`config.mk`:
```
export PLATFORM = ihp-sg13g2
export DESIGN_NAME = bus_req_master
export DESIGN_NICKNAME = d
export VERILOG_FILES = /design/src/rtl/bus_req_master.sv
export SDC_FILE = /design/constraint.sdc
export NUM_CORES = 1
export LEC_CHECK = 0
export BUFFER_PORTS_ARGS = -buffer_cell sg13g2_buf_2
export CORE_AREA = 25 25 110 113
export CTS_BUF_LIST = sg13g2_buf_2 sg13g2_buf_4 sg13g2_buf_8
export DETAILED_ROUTE_END_ITERATION = 8
export DIE_AREA = 0 0 135 138
export REMOVE_ABC_BUFFERS = 1
export SYNTH_ARGS = -nofsm -noshare
export SYNTH_HDL_FRONTEND = slang
export SYNTH_SLANG_ARGS = --single-unit
```
`constraint.sdc`:
```
create_clock -name clk -period 1.5 [get_ports clk]
set_clock_uncertainty 0.05 [all_clocks]
set_input_delay 0.3 -clock clk [delete_from_list [all_inputs] [get_ports clk]]
set_output_delay 0.3 -clock clk [all_outputs]
set_load 0.01 [all_outputs]
```
`src/rtl/bus_req_master.sv`:
```
// ============================================================================
// bus_req_master: bus arbiter requester, active-low request to counted burst
// Revision: 1.0
// ============================================================================
`default_nettype none

module bus_req_master #(
  parameter int LEN_W   = 4,
  parameter int HOLDOFF = 1,
  parameter int TIMEOUT = 64
) (
  input  logic             clk,
  input  logic             rst_n,
  input  logic             xfer_req,
  input  logic [LEN_W-1:0] xfer_len,
  input  logic             gnt,
  output logic             busy,
  output logic             nreq,
  output logic             beat,
  output logic [LEN_W-1:0] beat_cnt,
  output logic             done,
  output logic             err
);

  // Counters only need to hold HOLDOFF-1 and TIMEOUT-1 respectively.
  localparam int HO_W = (HOLDOFF > 1) ? $clog2(HOLDOFF) : 1;
  localparam int TO_W = (TIMEOUT > 1) ? $clog2(TIMEOUT) : 1;
  localparam logic [HO_W-1:0] HO_LOAD = HO_W'(HOLDOFF - 1);
  localparam logic [TO_W-1:0] TO_LAST = TO_W'(TIMEOUT - 1);

  typedef enum logic [1:0] {IDLE, REQ, XFER, RELEASE} state_t;

  state_t           state, state_nx;
  logic [LEN_W-1:0] len, len_nx;
  logic [TO_W-1:0]  wait_cnt, wait_nx;
  logic [HO_W-1:0]  hold_cnt, hold_nx;
  logic             busy_nx, nreq_nx, beat_nx, done_nx, err_nx;
  logic [LEN_W-1:0] cnt_nx;

  always_ff @(posedge clk or negedge rst_n) begin
    if (!rst_n) begin
      state <= IDLE;
    end else begin
      state <= state_nx;
    end
  end

  always_ff @(posedge clk or negedge rst_n) begin
    if (!rst_n) begin
      len      <= '0;
      wait_cnt <= '0;
      hold_cnt <= '0;
      busy     <= 1'b0;
      nreq     <= 1'b1;
      beat     <= 1'b0;
      beat_cnt <= '0;
      done     <= 1'b0;
      err      <= 1'b0;
    end else begin
      len      <= len_nx;
      wait_cnt <= wait_nx;
      hold_cnt <= hold_nx;
      busy     <= busy_nx;
      nreq     <= nreq_nx;
      beat     <= beat_nx;
      beat_cnt <= cnt_nx;
      done     <= done_nx;
      err      <= err_nx;
    end
  end

  always_comb begin
    state_nx = state;
    len_nx   = len;
    wait_nx  = wait_cnt;
    hold_nx  = hold_cnt;
    busy_nx  = busy;
    nreq_nx  = nreq;
    beat_nx  = 1'b0;
    cnt_nx   = beat_cnt;
    done_nx  = 1'b0;
    err_nx   = 1'b0;
    case (state)
      // IDLE is only re-entered once the hold-off count has drained.
      IDLE: begin
        if (xfer_req) begin
          state_nx = REQ;
          len_nx   = xfer_len;
          wait_nx  = '0;
          busy_nx  = 1'b1;
          nreq_nx  = 1'b0;
        end
      end
      REQ: begin
        if (gnt) begin
          state_nx = XFER;
          beat_nx  = 1'b1;
          cnt_nx   = '0;
          done_nx  = (len == '0);
        end else if (TIMEOUT != 0 && wait_cnt == TO_LAST) begin
          state_nx = RELEASE;
          err_nx   = 1'b1;
          nreq_nx  = 1'b1;
          hold_nx  = HO_LOAD;
        end else begin
          wait_nx = wait_cnt + 1'b1;
        end
      end
      XFER: begin
        // The arbiter may drop gnt right after done; that is not an abort.
        if (done || !gnt) begin
          state_nx = RELEASE;
          err_nx   = !done;
          nreq_nx  = 1'b1;
          cnt_nx   = '0;
          hold_nx  = HO_LOAD;
        end else begin
          beat_nx = 1'b1;
          cnt_nx  = beat_cnt + 1'b1;
          done_nx = (cnt_nx == len);
        end
      end
      RELEASE: begin
        if (hold_cnt == '0) begin
          state_nx = IDLE;
          busy_nx  = 1'b0;
        end else begin
          hold_nx = hold_cnt - 1'b1;
        end
      end
      default: state_nx = IDLE;
    endcase
  end

endmodule

`default_nettype wire

```
`ihp-sg13g2_excerpts/config.mk`:
```
# Excerpt of ihp-sg13g2/config.mk
# The design's config.mk overrides what is set with ?=.
export DONT_USE_CELLS += \
sg13g2_lgcp_1 \
sg13g2_sighold \
sg13g2_slgcp_1 \
sg13g2_dfrbp_2
export IO_PLACER_V ?= Metal2
export IO_PLACER_H ?= Metal3
export MIN_ROUTING_LAYER    ?= Metal2
export MAX_ROUTING_LAYER    ?= Metal5
```
`ihp-sg13g2_excerpts/tech.lef`:
```
# Excerpt of ihp-sg13g2/lef/sg13g2_tech.lef
LAYER Metal1
  TYPE ROUTING ;
  DIRECTION HORIZONTAL ;
  PITCH 0.42 ;
  WIDTH 0.16 ;
END Metal1
LAYER Metal2
  TYPE ROUTING ;
  DIRECTION VERTICAL ;
  PITCH 0.48 ;
  WIDTH 0.20 ;
END Metal2
LAYER Metal3
  TYPE ROUTING ;
  DIRECTION HORIZONTAL ;
  PITCH 0.42 ;
  WIDTH 0.20 ;
END Metal3
LAYER Metal4
  TYPE ROUTING ;
  DIRECTION VERTICAL ;
  PITCH 0.48 ;
  WIDTH 0.20 ;
END Metal4
LAYER Metal5
  TYPE ROUTING ;
  DIRECTION HORIZONTAL ;
  PITCH 0.42 ;
  WIDTH 0.20 ;
END Metal5
# Excerpt of ihp-sg13g2/lef/sg13g2_stdcell.lef
SITE CoreSite
  CLASS CORE ;
  SIZE 0.48 BY 3.78 ;
END CoreSite
```
`ihp-sg13g2_excerpts/setRC.tcl`:
```
# Excerpt of ihp-sg13g2/setRC.tcl
# Resistance in kohm and capacitance in pF, per um of wire. Final timing uses extracted values instead.
set_layer_rc -layer Metal2 -resistance 2.53519E-03 -capacitance 1.69121E-04
set_layer_rc -layer Metal3 -resistance 1.54329E-03 -capacitance 1.82832E-04
set_layer_rc -layer Metal4 -resistance 6.31424E-04 -capacitance 1.66454E-04
set_layer_rc -layer Metal5 -resistance 6.84051E-04 -capacitance 8.57431E-05
set_wire_rc -signal -resistance 2.07259E-03 -capacitance 1.73072E-04
set_wire_rc -clock -resistance 2.48603E-03 -capacitance 1.44812E-04
```
`ihp-sg13g2_excerpts/cells.lib`:
```
/* Excerpt of the cell library that the flow read, with its values unchanged. It holds, for a
   selection of cell families, the type with the most total area after synthesis of the first run.
   Some cells of the worst setup path after synthesis of the first run are included. Some of that
   path's arcs have their delay table, in full. Where several tables fit an arc's edges, the slowest
   sets its delay; tables that set no delay on this path are left out. Everything else is left out.
   */
/* ihp-sg13g2/lib/sg13g2_stdcell_typ_1p20V_25C.lib */
library (sg13g2_stdcell_typ_1p20V_25C) {
  delay_model : table_lookup;
  capacitive_load_unit (1,pf);
  leakage_power_unit : "1pW";
  time_unit : "1ns";
  voltage_unit : "1V";
  input_threshold_pct_fall : 50;
  input_threshold_pct_rise : 50;
  nom_temperature : 25;
  nom_voltage : 1.2;
  output_threshold_pct_fall : 50;
  output_threshold_pct_rise : 50;
  slew_lower_threshold_pct_fall : 20;
  slew_lower_threshold_pct_rise : 20;
  slew_upper_threshold_pct_fall : 80;
  slew_upper_threshold_pct_rise : 80;
  operating_conditions (sg13g2_stdcell_typ_1p20V_25C) {
    process : 1;
    temperature : 25;
    voltage : 1.2;
  }
  lu_table_template (TIMING_DELAY_7x7ds1) {
    variable_1 : input_net_transition;
    variable_2 : total_output_net_capacitance;
  }
  cell (sg13g2_a21o_1) {
    area : 12.7008;
    pin (X) {
      direction : "output";
      function : "((A1*A2)+B1)";
      timing () {
        related_pin : "B1";
        timing_sense : positive_unate;
        timing_type : combinational;
        when : "(A1 * !A2)";
        cell_rise (TIMING_DELAY_7x7ds1) {
          index_1 ("0.0186, 0.0966, 0.174, 0.3294, 0.6408, 1.263, 2.5074");
          index_2 ("0.001, 0.0234, 0.039, 0.0648, 0.108, 0.18, 0.3");
          values ( \
            "0.0528939, 0.119182, 0.162454, 0.234033, 0.353477, 0.552233, 0.883901", \
            "0.0869486, 0.154797, 0.198204, 0.269648, 0.389098, 0.588219, 0.919637", \
            "0.1082, 0.178382, 0.221807, 0.293328, 0.412742, 0.611809, 0.94361", \
            "0.137853, 0.21279, 0.256154, 0.327663, 0.447181, 0.64617, 0.977618", \
            "0.178423, 0.263195, 0.306937, 0.377996, 0.497731, 0.696729, 1.02797", \
            "0.22932, 0.331993, 0.376173, 0.446838, 0.56613, 0.765371, 1.09687", \
            "0.294517, 0.42102, 0.470715, 0.5439, 0.663556, 0.86313, 1.19448" \
          );
        }
      }
    }
    pin (A1) {
      direction : "input";
      capacitance : 0.00271758;
    }
    pin (A2) {
      direction : "input";
      capacitance : 0.00280734;
    }
    pin (B1) {
      direction : "input";
      capacitance : 0.00263163;
    }
  }
  cell (sg13g2_buf_4) {
    area : 14.5152;
    pin (X) {
      direction : "output";
      function : "A";
      timing () {
        related_pin : "A";
        timing_sense : positive_unate;
        timing_type : combinational;
        cell_rise (TIMING_DELAY_7x7ds1) {
          index_1 ("0.0186, 0.0966, 0.174, 0.3294, 0.6408, 1.263, 2.5074");
          index_2 ("0.001, 0.0936, 0.156, 0.2592, 0.432, 0.72, 1.2");
          values ( \
            "0.0708627, 0.146472, 0.190494, 0.262318, 0.382614, 0.582578, 0.915767", \
            "0.112562, 0.189354, 0.233147, 0.305124, 0.425221, 0.625319, 0.958699", \
            "0.142069, 0.221334, 0.264958, 0.336668, 0.456993, 0.657009, 0.989728", \
            "0.186016, 0.270647, 0.313167, 0.384914, 0.504516, 0.704125, 1.03711", \
            "0.250398, 0.343617, 0.387176, 0.458528, 0.576566, 0.774763, 1.10751", \
            "0.343592, 0.452729, 0.497676, 0.567669, 0.685707, 0.882699, 1.21466", \
            "0.476174, 0.609273, 0.659483, 0.731131, 0.84833, 1.04444, 1.3752" \
          );
        }
      }
    }
    pin (A) {
      direction : "input";
      capacitance : 0.00370215;
    }
  }
  cell (sg13g2_dfrbpq_1) {
    area : 48.9888;
    cell_leakage_power : 510.516;
    pin (Q) {
      direction : "output";
      function : "IQ";
    }
    pin (CLK) {
      direction : "input";
      capacitance : 0.00276968;
    }
    pin (D) {
      direction : "input";
      capacitance : 0.00141962;
    }
    pin (RESET_B) {
      direction : "input";
      capacitance : 0.00508666;
    }
    ff (IQ,IQN) {
      clear : "RESET_B'";
      clocked_on : "CLK";
      next_state : "D";
    }
  }
  cell (sg13g2_inv_2) {
    area : 7.2576;
    pin (Y) {
      direction : "output";
      function : "!(A)";
      timing () {
        related_pin : "A";
        timing_sense : negative_unate;
        timing_type : combinational;
        cell_fall (TIMING_DELAY_7x7ds1) {
          index_1 ("0.0186, 0.0966, 0.174, 0.3294, 0.6408, 1.263, 2.5074");
          index_2 ("0.001, 0.0468, 0.078, 0.1296, 0.216, 0.36, 0.6");
          values ( \
            "0.0173028, 0.0716669, 0.106156, 0.163123, 0.258475, 0.417396, 0.68226", \
            "0.0342181, 0.117249, 0.15504, 0.213225, 0.308645, 0.46743, 0.732307", \
            "0.0429622, 0.15119, 0.195612, 0.259395, 0.357625, 0.516723, 0.781222", \
            "0.0539328, 0.201876, 0.259013, 0.336465, 0.4471, 0.613105, 0.878538", \
            "0.0687964, 0.27678, 0.354385, 0.456963, 0.594909, 0.787725, 1.07158", \
            "0.0883517, 0.380479, 0.491683, 0.632519, 0.819937, 1.06572, 1.40555", \
            "0.113438, 0.515765, 0.676644, 0.88139, 1.14059, 1.48104, 1.92428" \
          );
        }
      }
    }
    pin (A) {
      direction : "input";
      capacitance : 0.00567488;
    }
  }
  cell (sg13g2_nor3_1) {
    area : 9.072;
    cell_leakage_power : 95.0841;
    pin (Y) {
      direction : "output";
      function : "!(A+B+C)";
    }
    pin (A) {
      direction : "input";
      capacitance : 0.00301098;
    }
    pin (B) {
      direction : "input";
      capacitance : 0.00302226;
    }
    pin (C) {
      direction : "input";
      capacitance : 0.00289876;
    }
  }
  cell (sg13g2_o21ai_1) {
    area : 9.072;
    cell_leakage_power : 126.64;
    pin (Y) {
      direction : "output";
      function : "!((A1+A2)*B1)";
    }
    pin (A1) {
      direction : "input";
      capacitance : 0.00337155;
    }
    pin (A2) {
      direction : "input";
      capacitance : 0.0033406;
    }
    pin (B1) {
      direction : "input";
      capacitance : 0.00320963;
    }
  }
}
```
Yosys cells after proc, flatten, opt, wreduce, memory -nomap -nowiden. Index checks and enable logic that the tools add are counted.

Output and inout port bits: 9. Logic and storage cells: 79. Latch bits: 0. Memories kept: 0. Flip-flop bits (word level): 22. Bits in writable memories: 0. ROM bits: 0.

Reduce and logical (&&, ||, !) cells: 17. Shifts and indexed selects: 0. Magnitude comparators: 0. Add/sub/neg operators: 3. Bitwise gates (word level): 0. Multiply operators: 0. Mux-type cells: 36. Divide/modulo/power cells: 0. Eq/ne operators: 13.

Operators with widths (count): $mux W6 (3); $mux W1 (17); $ne A2 B2 Y1 const B (7); $pmux W6 S2 (1); $reduce_and A4 Y1 (3); $mux W2 (5); $mux W4 (2); $pmux W1 S2 (4); $pmux W2 S4 (1); $pmux W4 S2 (1); $add A6 B1 Y6 const B (1); $eq A6 B6 Y1 const B (1); $pmux W1 S3 (2); $reduce_bool A2 Y1 (3); $reduce_bool A3 Y1 (2); $reduce_and A5 Y1 (1); $add A4 B1 Y4 const B (1); $eq A2 B2 Y1 const B (2); $eq A4 B4 Y1 (1); $logic_not A4 Y1 (1); $reduce_and A2 Y1 (2); $ne A3 B3 Y1 const B (1); $reduce_and A3 Y1 (1); $eq A2 B1 Y1 const B (1); other kinds (4) (5).

Logic depth before layout (Yosys ltp). Gate-level depths: netlist of the first run.

Depth after elaboration: 4. Gate-level depth with buffers: 6. Depth with buffers taken out: 5.

Worst setup path after synthesis of the first run. Ideal clock, no wire load.

Kind: input to register. From: in gnt. To: reg beat_cnt[3]. Arrival: 0.808 ns. Stages on the path: 6. Data required time: 1.333 ns. Slack: 0.525 ns. Path through: buf_4 -> inv_2 -> nor2_1 -> nand2_2 -> nor3_1 -> a21o_1.

Word-level cells in the longest chain between the ends: 4. Elaborated cells on any way between the ends: 6. Classes of those cells: 1 x eq/ne; 2 x mux; 3 x reduce/logical.

RTL lines: start, declared (line 16) `input logic gnt,`; $logic_not A1 Y1 (line 111) `if (done || !gnt) begin`; $logic_or A1 B1 Y1 (line 111); $mux W4 (line 111); $pmux W4 S2 (line 83) `case (state)`; end signal, assigned (line 66) `beat_cnt <= cnt_nx;`; end, declared (line 20) `output logic [LEN_W-1:0] beat_cnt,`.

Several ways; a longest one is shown, not always the timed one. A chain may end at the register's enable or synchronous reset.

Worst setup path in the final report of the first run.
From: reg state[0]. To: reg beat_cnt[2].

Word-level cells in the longest chain between the ends: 3. Elaborated cells on any way between the ends: 6. Classes of those cells: 3 x eq/ne; 1 x mux; 2 x reduce/logical.

RTL lines: start, declared (line 33) `state_t state, state_nx;`; start signal, assigned (line 44) `state <= state_nx;`; $eq A2 B1 Y1 / $eq A2 B2 Y1 (equally long branches) (line 83); $ne A2 B2 Y1 (no source line) / $reduce_bool A2 Y1 (equally long branches); $reduce_and A2 Y1 (no source line).

Several ways; a longest one is shown, not always the timed one.

The excerpt's cells in the synthesized netlist of the first run.
Instances and area: dfrbpq_1 (count 21, area of all instances 1028.8 um^2); o21ai_1 (count 15, area of all instances 136.1 um^2); nor3_1 (count 12, area of all instances 108.9 um^2); a21o_1 (count 5, area of all instances 63.5 um^2); buf_4 (count 1, area of all instances 14.5 um^2); inv_2 (count 1, area of all instances 7.3 um^2); other types (23) (count 72, area of all instances 742.1 um^2); all cells (count 127, area of all instances 2101.1 um^2).

Cell delays on the worst setup path before layout of the first run. Ideal clock, no wire load.

Kind: input to register. Arrival at the input port: 0.3000 ns.

Arcs: buf_4 (timing arc A -> X, edge in and out rise -> rise, slew at the input 0.0000 ns, fanout 10, load capacitance 0.0362 pF, cell delay 0.0896 ns, output arrival 0.3896 ns); inv_2 (timing arc A -> Y, edge in and out rise -> fall, slew at the input 0.0520 ns, fanout 4, load capacitance 0.0113 pF, cell delay 0.0396 ns, output arrival 0.4292 ns); nor2_1 (timing arc B -> Y, edge in and out fall -> rise, slew at the input 0.0290 ns, fanout 3, load capacitance 0.0119 pF, cell delay 0.1035 ns, output arrival 0.5327 ns); nand2_2 (timing arc B -> Y, edge in and out rise -> fall, slew at the input 0.1174 ns, fanout 4, load capacitance 0.0116 pF, cell delay 0.0881 ns, output arrival 0.6208 ns); nor3_1 (timing arc B -> Y, edge in and out fall -> rise, slew at the input 0.0696 ns, fanout 1, load capacitance 0.0027 pF, cell delay 0.1030 ns, output arrival 0.7238 ns); a21o_1 (timing arc B1 -> X, edge in and out rise -> rise, slew at the input 0.0878 ns, fanout 1, load capacitance 0.0014 pF, cell delay 0.0843 ns, output arrival 0.8082 ns).

Arrival: 0.8082 ns. Data required time: 1.3331 ns. Slack: 0.5249 ns.

==> results_dict.tcl, run 1 <==
set metrics [dict create \
    powerDensity_nw_per_um2 806 \
    vias_per_cell 5.92 \
    grt_pass1_vias 963 \
    syn_area_um2 2100 \
    yosysMostFrequentCell "dfrbpq_1" \
    final_util_pct 33.2 \
    fillers 472 \
    clk_transition_reported_paths_ps 40 \
    path_buf_inv 1 \
    tap_cells 0 \
    fin_crit_ps 1090 \
    cts-htree-levels 2 \
    synth_cell_type_count 29 \
    grt_pass1_wl_um 5800 \
    ff2ff_setup_slack_ps 410 \
    end_kind "flip-flop" \
    dr_total_vias 911 \
    grt_overflow 0 \
    die-area_um2 18600 \
    finalWeightedCongestion 0.482 \
    wl_metal3_um 1540 \
    hold_viol_final 0 \
    die_w_um 135 \
    ant_nets 0 \
    io_pins 17 \
    intPower_w 0.00138 \
    fmax_mhz 917 \
    drt_iter0_markers 53 \
    drc 0 \
    wl_per_cell_um 23.5 \
    grt_setup_unrepaired "false" \
    grt_use_total_pct 2.87 \
    p_switching_w 0.000501 \
    grt_max_degree 9 \
    cp.required_ps 1530 \
    dr_wl_metal4_um 19 \
    layout-drive-gt1-share_pct 18.8 \
    die_h_um 138 \
    wl_metal2_um 2060 \
    final_max_slew_viol_count 0 \
    cts-root-buf "buf_4" \
    layout.nets 161 \
    cts_tree "done" \
    first_pass_iters 4 \
    cts_sinks 21 \
    ys_top_cells_by_count "dfrbpq_1, o21ai_1, nor3_1, a21oi_1, nand2b_1" \
    yosys.area.top_type_share_pct 49.0 \
    path_cells "buf_1 -> nor2b_1 -> nand2_2 -> nor3_1 -> a21o_1" \
    share_seq_of_total_power_pct 57.7 \
    p_clk_share_pct 13.3 \
    leakage_nw 301 \
    crit_family "simple AND/OR/NAND/NOR gates" \
    postCtsSetupBuffers 0 \
    clockBufferDepth 2 \
    cts_made_buffers 5 \
    ctsResizeCount 0 \
    relSlewSlack_pct 91.4 \
    path_max_fanout 8 \
    synth_top_cell_by_area "dfrbpq_1" \
    core_area_um2 7030 \
    swShare_pct 26.7 \
    cp_slowest_cell "dfrbpq_1" \
    grt_antenna_before_repair 0 \
    status "complete, no violations" \
    area_growth_pct 10.9 \
    insertion_delay_ps 190 \
    power.total_w 0.00188 \
    synthesis.instances 127 \
    setup_viol 0 \
    diodes 0 \
    synth_flop_cell "dfrbpq_1" \
    worstPathArrival_ps 1120 \
    hpwl_um 2800 \
    drt-total-wl_um 3620 \
    drv_fanout 0 \
    placementRows 22 \
    start_util_pct 29.9 \
    max_stage_delay_ps 230 \
    setup_tns_ps 0 \
    worst_ir_drop_vdd_mv 4.29 \
    io_buffer_count 16 \
    maxCapViolations 0 \
    comb_power_share_pct 28.9 \
    synth_seq_cells 21 \
    start_kind "flip-flop" \
    final_min_period_over_clock_period_pct 72.7 \
    critPathKind "flip-flop to flip-flop" \
    hold_ws_ps 219 \
    cts.hold.buffers_added 0 \
    hp-class "input pin to flip-flop" \
    synth_area_leaders "dfrbpq_1, o21ai_1, nor3_1" \
    ys.warnings.count 1 \
    worst_pin_slew_ps 217 \
    syn_area_per_cell_um2 16.5 \
    seq_area_frac_synth_pct 49.0 \
]
-- per-layer routing --
metal	part of all wire, %	up-vias	track usage [%]
Metal3	43	6	4.22
Metal2	57	390	7.59
Metal1	-	515	-
Metal5	0	-	0
Metal4	0.53	0	0
-- through the flow --
stage	setup WS (ps)	std cells	area (um^2)
global route	319	154	2330
detailed placement	337	146	2240
CTS	424	154	2330
finish	410	154	2330
floorplan	522	122	2040
global placement	370	146	2240
-- state kept, by name, summed over array words and instances, names as in the netlist --
register	cells
len	4
beat_cnt	4
nreq	1
done	1
beat	1
err	1
busy	1
wait_cnt	6
state	2
-- final timing paths --
| check | start | to | cells after the start |
|---|---|---|---|
| min in group asynchronous | rst_n | wait_cnt[1]$_DFFE_PN0P_ | 1 |
| max in group asynchronous | rst_n | beat_cnt[3]$_DFFE_PN0P_ | 2 |
| worst max register to register | state[0]$_DFFE_PN0P_ | beat_cnt[2]$_DFFE_PN0P_ | 5 |
| worst min-delay path | xfer_len[3] | len[3]$_DFFE_PN0P_ | 3 |
| worst max-delay path | state[0]$_DFFE_PN0P_ | beat_cnt[2]$_DFFE_PN0P_ | 5 |
| worst min register to register | busy$_DFFE_PN0P_ | busy$_DFFE_PN0P_ | 2 |
-- area by class of cell --
type	instances	area (um^2)	area share, %
Clock inverter	3	16.3	0.701
Multi-Input combinational cell	95	973	41.7
Inverter	6	34.5	1.48
Timing Repair Buffer	24	205	8.80
Sequential cell	21	1030	44.2
Clock buffer	5	72.6	3.12
-- worst min-delay path, cell delays in order --
cell	delay (ps)
buf_2	60
nand2_1	30
o21ai_1	40
-- power groups by stage --
| stage | clock network [W] | logic [W] | registers, W |
|---|---|---|---|
| 3_5_place_dp | 0 | 0.000546 | 0.00110 |
| 5_1_grt | 0.000288 | 0.000609 | 0.00111 |
| 4_1_cts | 0.000265 | 0.000549 | 0.00109 |
| 3_3_place_gp | 0 | 0.000546 | 0.00110 |
| 2_1_floorplan | 0 | 0.000358 | 0.00110 |
| 6_report | 0.000251 | 0.000543 | 0.00108 |
-- cell usage in the layout, fill, tap and decap left out, types with 2 or more instances in the layout --
cell	synthesis	routed
nand4_1	2	2
dfrbpq_1	21	21
nand3_1	2	2
nor2_1	5	5
nor2b_1	2	2
nand2b_1	11	11
buf_2	3	17
xnor2_1	4	4
buf_4	1	5
mux2_1	5	5
nand3b_1	2	2
a21oi_1	11	11
inv_1	5	8
o21ai_1	15	15
nor3_1	12	12
nand2_1	9	9
a21o_1	5	5
buf_1	0	7
-- logic make-up (layout without fill, tap and decap cells) --
logic type | Yosys count | after routing | share of synthesized area (%)
AOI/OAI and AO/OA | 33 | 33 | 15.6
xor gates and xnor gates | 4 | 4 | 2.76
buffers and inverters | 11 | 38 | 4.75
DFF | 21 | 21 | 49.0
muxes | 5 | 5 | 4.32
and+or+nand+nor | 53 | 53 | 23.6
Power figures use the tool's default switching activity.
==> run 2, diff against run 1 <==
==> constraint.sdc (replaced) <==
create_clock -name clk -period 0.9 [get_ports clk]
set_clock_uncertainty 0.05 [all_clocks]
set_input_delay 0.18 -clock clk [delete_from_list [all_inputs] [get_ports clk]]
set_output_delay 0.18 -clock clk [all_outputs]
set_load 0.01 [all_outputs]
==> run 2 against run 1 <==
  * The run now ends with setup timing unresolved
  * Wire length rose by 11%
  * Sequential share of layout area fell by 5.1 points
  * Flip-flop and latch count did not move
  * Critical endpoint is now wait_cnt[1]$_DFFE_PN0P_
==> results_dict.tcl, run 2 (synthesis gave the netlist of run 1 again) <==
set metrics [dict create \
    status "finished with violations" \
    violations "setup timing" \
    layout.nets 192 \
    clk_transition_reported_paths_ps 40 \
    drc 0 \
    crit_family "simple AND/OR/NAND/NOR gates" \
    grt_max_degree 9 \
    layout-drive-gt1-share_pct 26.5 \
    worstPathArrival_ps 950 \
    die-area_um2 18600 \
    drt_iter0_markers 54 \
    grt_setup_unrepaired "true" \
    end_kind "flip-flop" \
    ant_nets 0 \
    setup_viol 2 \
    final_cell_mix "buf_1, buf_2, dfrbpq_1, o21ai_1" \
    core_area_um2 7030 \
    cts_tree "done" \
    ff2ff_path_depth 5 \
    io_buffer_count 16 \
    grt_antenna_before_repair 0 \
    dr_wl_metal4_um 125 \
    cts.hold.buffers_added 0 \
    final_max_slew_viol_count 0 \
    diodes 0 \
    timing.rr.start "wait_cnt[3]$_DFFE_PN0P_" \
    reg_top3 "wait_cnt: 6 flops, beat_cnt: 4 flops, len: 4 flops" \
    clockBufferDepth 2 \
    largest_register "wait_cnt" \
    placementRows 22 \
    cts-htree-levels 2 \
    start_util_pct 29.9 \
    grt_use_total_pct 3.08 \
    grt_pass1_vias 1063 \
    vias_per_cell 5.51 \
    cts-root-buf "buf_4" \
    min_from "xfer_len[3]" \
    wl_metal2_um 2190 \
    wl_metal3_um 1690 \
    leakage_nw 281 \
    relSlewSlack_pct 93.9 \
    fmax_mhz 1090 \
    max_stage_delay_ps 190 \
    worst_pin_slew_ps 152 \
    path_cells "and4_2 -> and3_2 -> o21ai_1 -> nand2_1 -> a21o_1" \
    drv_fanout 0 \
    grt_overflow 0 \
    area_growth_pct 26.6 \
    multiInputGateArea_um2 1000 \
    r2r-end "wait_cnt[1]$_DFFE_PN0P_" \
    min_delay_worst_endpoint "len[3]$_DFFE_PN0P_" \
    fin_crit_ps 921 \
    critPathKind "flip-flop to flip-flop" \
    start_kind "flip-flop" \
    die_h_um 138 \
    worst_ir_drop_vdd_mv 7.48 \
    grt_pass1_wl_um 6360 \
    setup_ws_ps -20.8 \
    cts_made_buffers 5 \
    path_buf_inv 0 \
    drt-total-wl_um 4010 \
    whs_path_depth 3 \
    path_max_fanout 6 \
    final_common_cell "buf_1" \
    first_pass_iters 4 \
    cp_slowest_cell "and4_2" \
    powerDensity_nw_per_um2 1270 \
    hold_viol_final 0 \
    final_area_um2 2660 \
    final_min_period_over_clock_period_pct 102 \
    finalWeightedCongestion 0.479 \
    largest_register_ffs 6 \
    place_area_um2 2480 \
    dr_total_vias 1020 \
    cp.required_ps 930 \
    ff2ff_setup_slack_ps -20 \
    tap_cells 0 \
    seq_area_um2 1040 \
    cts_sinks 21 \
    io_pins 17 \
    hp-class "input pin to flip-flop" \
    insertion_delay_ps 190 \
    hold_ws_ps 95.2 \
    hpwl_um 3200 \
    fillers 473 \
    maxCapViolations 0 \
    wl_per_cell_um 21.7 \
    die_w_um 135 \
]
[run 2: changes by cell type in the layout (fill, tap and decap cells not counted), moves of 2 or more]
cell,change
buf_1,+23
buf_8,+3
nor2_2,+2
buf_2,+3
dfrbpq_2,+5
nor2_1,-2
dfrbpq_1,-5
buf_4,+2
[run 2: power by group]
part / internal (W) / total [W] / switching [W]
sequential: 0.00165 / 0.00180 / 0.000157
clock: 0.000215 / 0.000438 / 0.000223
combinational: 0.000613 / 0.00115 / 0.000536
[run 2: layout make-up]
cell class                      instances  share of cell area [%]
Sequential cell                        21                    39.0
Clock inverter                          3                   0.614
Inverter                                6                    1.30
Clock buffer                            5                    2.73
Timing Repair Buffer                   55                    18.8
Multi-Input combinational cell         95                    37.6
[run 2: stage by stage]
step / util, % / total power, W / TNS (ps) / std cells / worst slack, ps
floorplan: - / 0.00244 / -316 / 122 / -77.5
global placement: 35.3 / 0.00289 / -286 / 175 / -43.4
detailed placement: 35.3 / 0.00290 / -303 / 175 / -55.8
CTS: 36.7 / 0.00336 / -76.8 / 183 / -29.8
global route: 37.9 / 0.00361 / -358 / 185 / -69.0
finish: 37.9 / 0.00339 / -33.6 / 185 / -20.8
[run 2: timing repair]
item                                   CTS  global route
gates cloned                             0             0
endpoints found under the hold margin    0             0
resized for setup                        6            11
pin swaps                                1            11
setup endpoints to repair               12            17
setup buffers                            0             2
[run 2: layer usage]
metal | global-route usage (%) | vias up | part of all wire [%]
Metal3 | 4.53 | 25 | 42
Metal5 | 0 | - | 0
Metal4 | 0.0482 | 0 | 3.1
Metal2 | 8.09 | 419 | 55
Metal1 | - | 576 | -
[run 2: how the worst max path moves through the flow]
stage,from,end,cells after the start
2_1_floorplan,state[0]$_DFFE_PN0P_,nreq$_DFFE_PN1P_,4
3_3_place_gp,wait_cnt[3]$_DFFE_PN0P_,wait_cnt[1]$_DFFE_PN0P_,5
3_5_place_dp,wait_cnt[3]$_DFFE_PN0P_,wait_cnt[1]$_DFFE_PN0P_,5
4_1_cts,wait_cnt[3]$_DFFE_PN0P_,wait_cnt[1]$_DFFE_PN0P_,5
5_1_grt,wait_cnt[2]$_DFFE_PN0P_,wait_cnt[1]$_DFFE_PN0P_,5
6_report,wait_cnt[3]$_DFFE_PN0P_,wait_cnt[1]$_DFFE_PN0P_,5
[run 2: worst reg2reg max path, delay by kind of cell (launching register included)]
family             cells  stage delay [ps]
DFF                    1              180
AOI/OAI and AO/OA      2              170
and+or+nand+nor        3              400
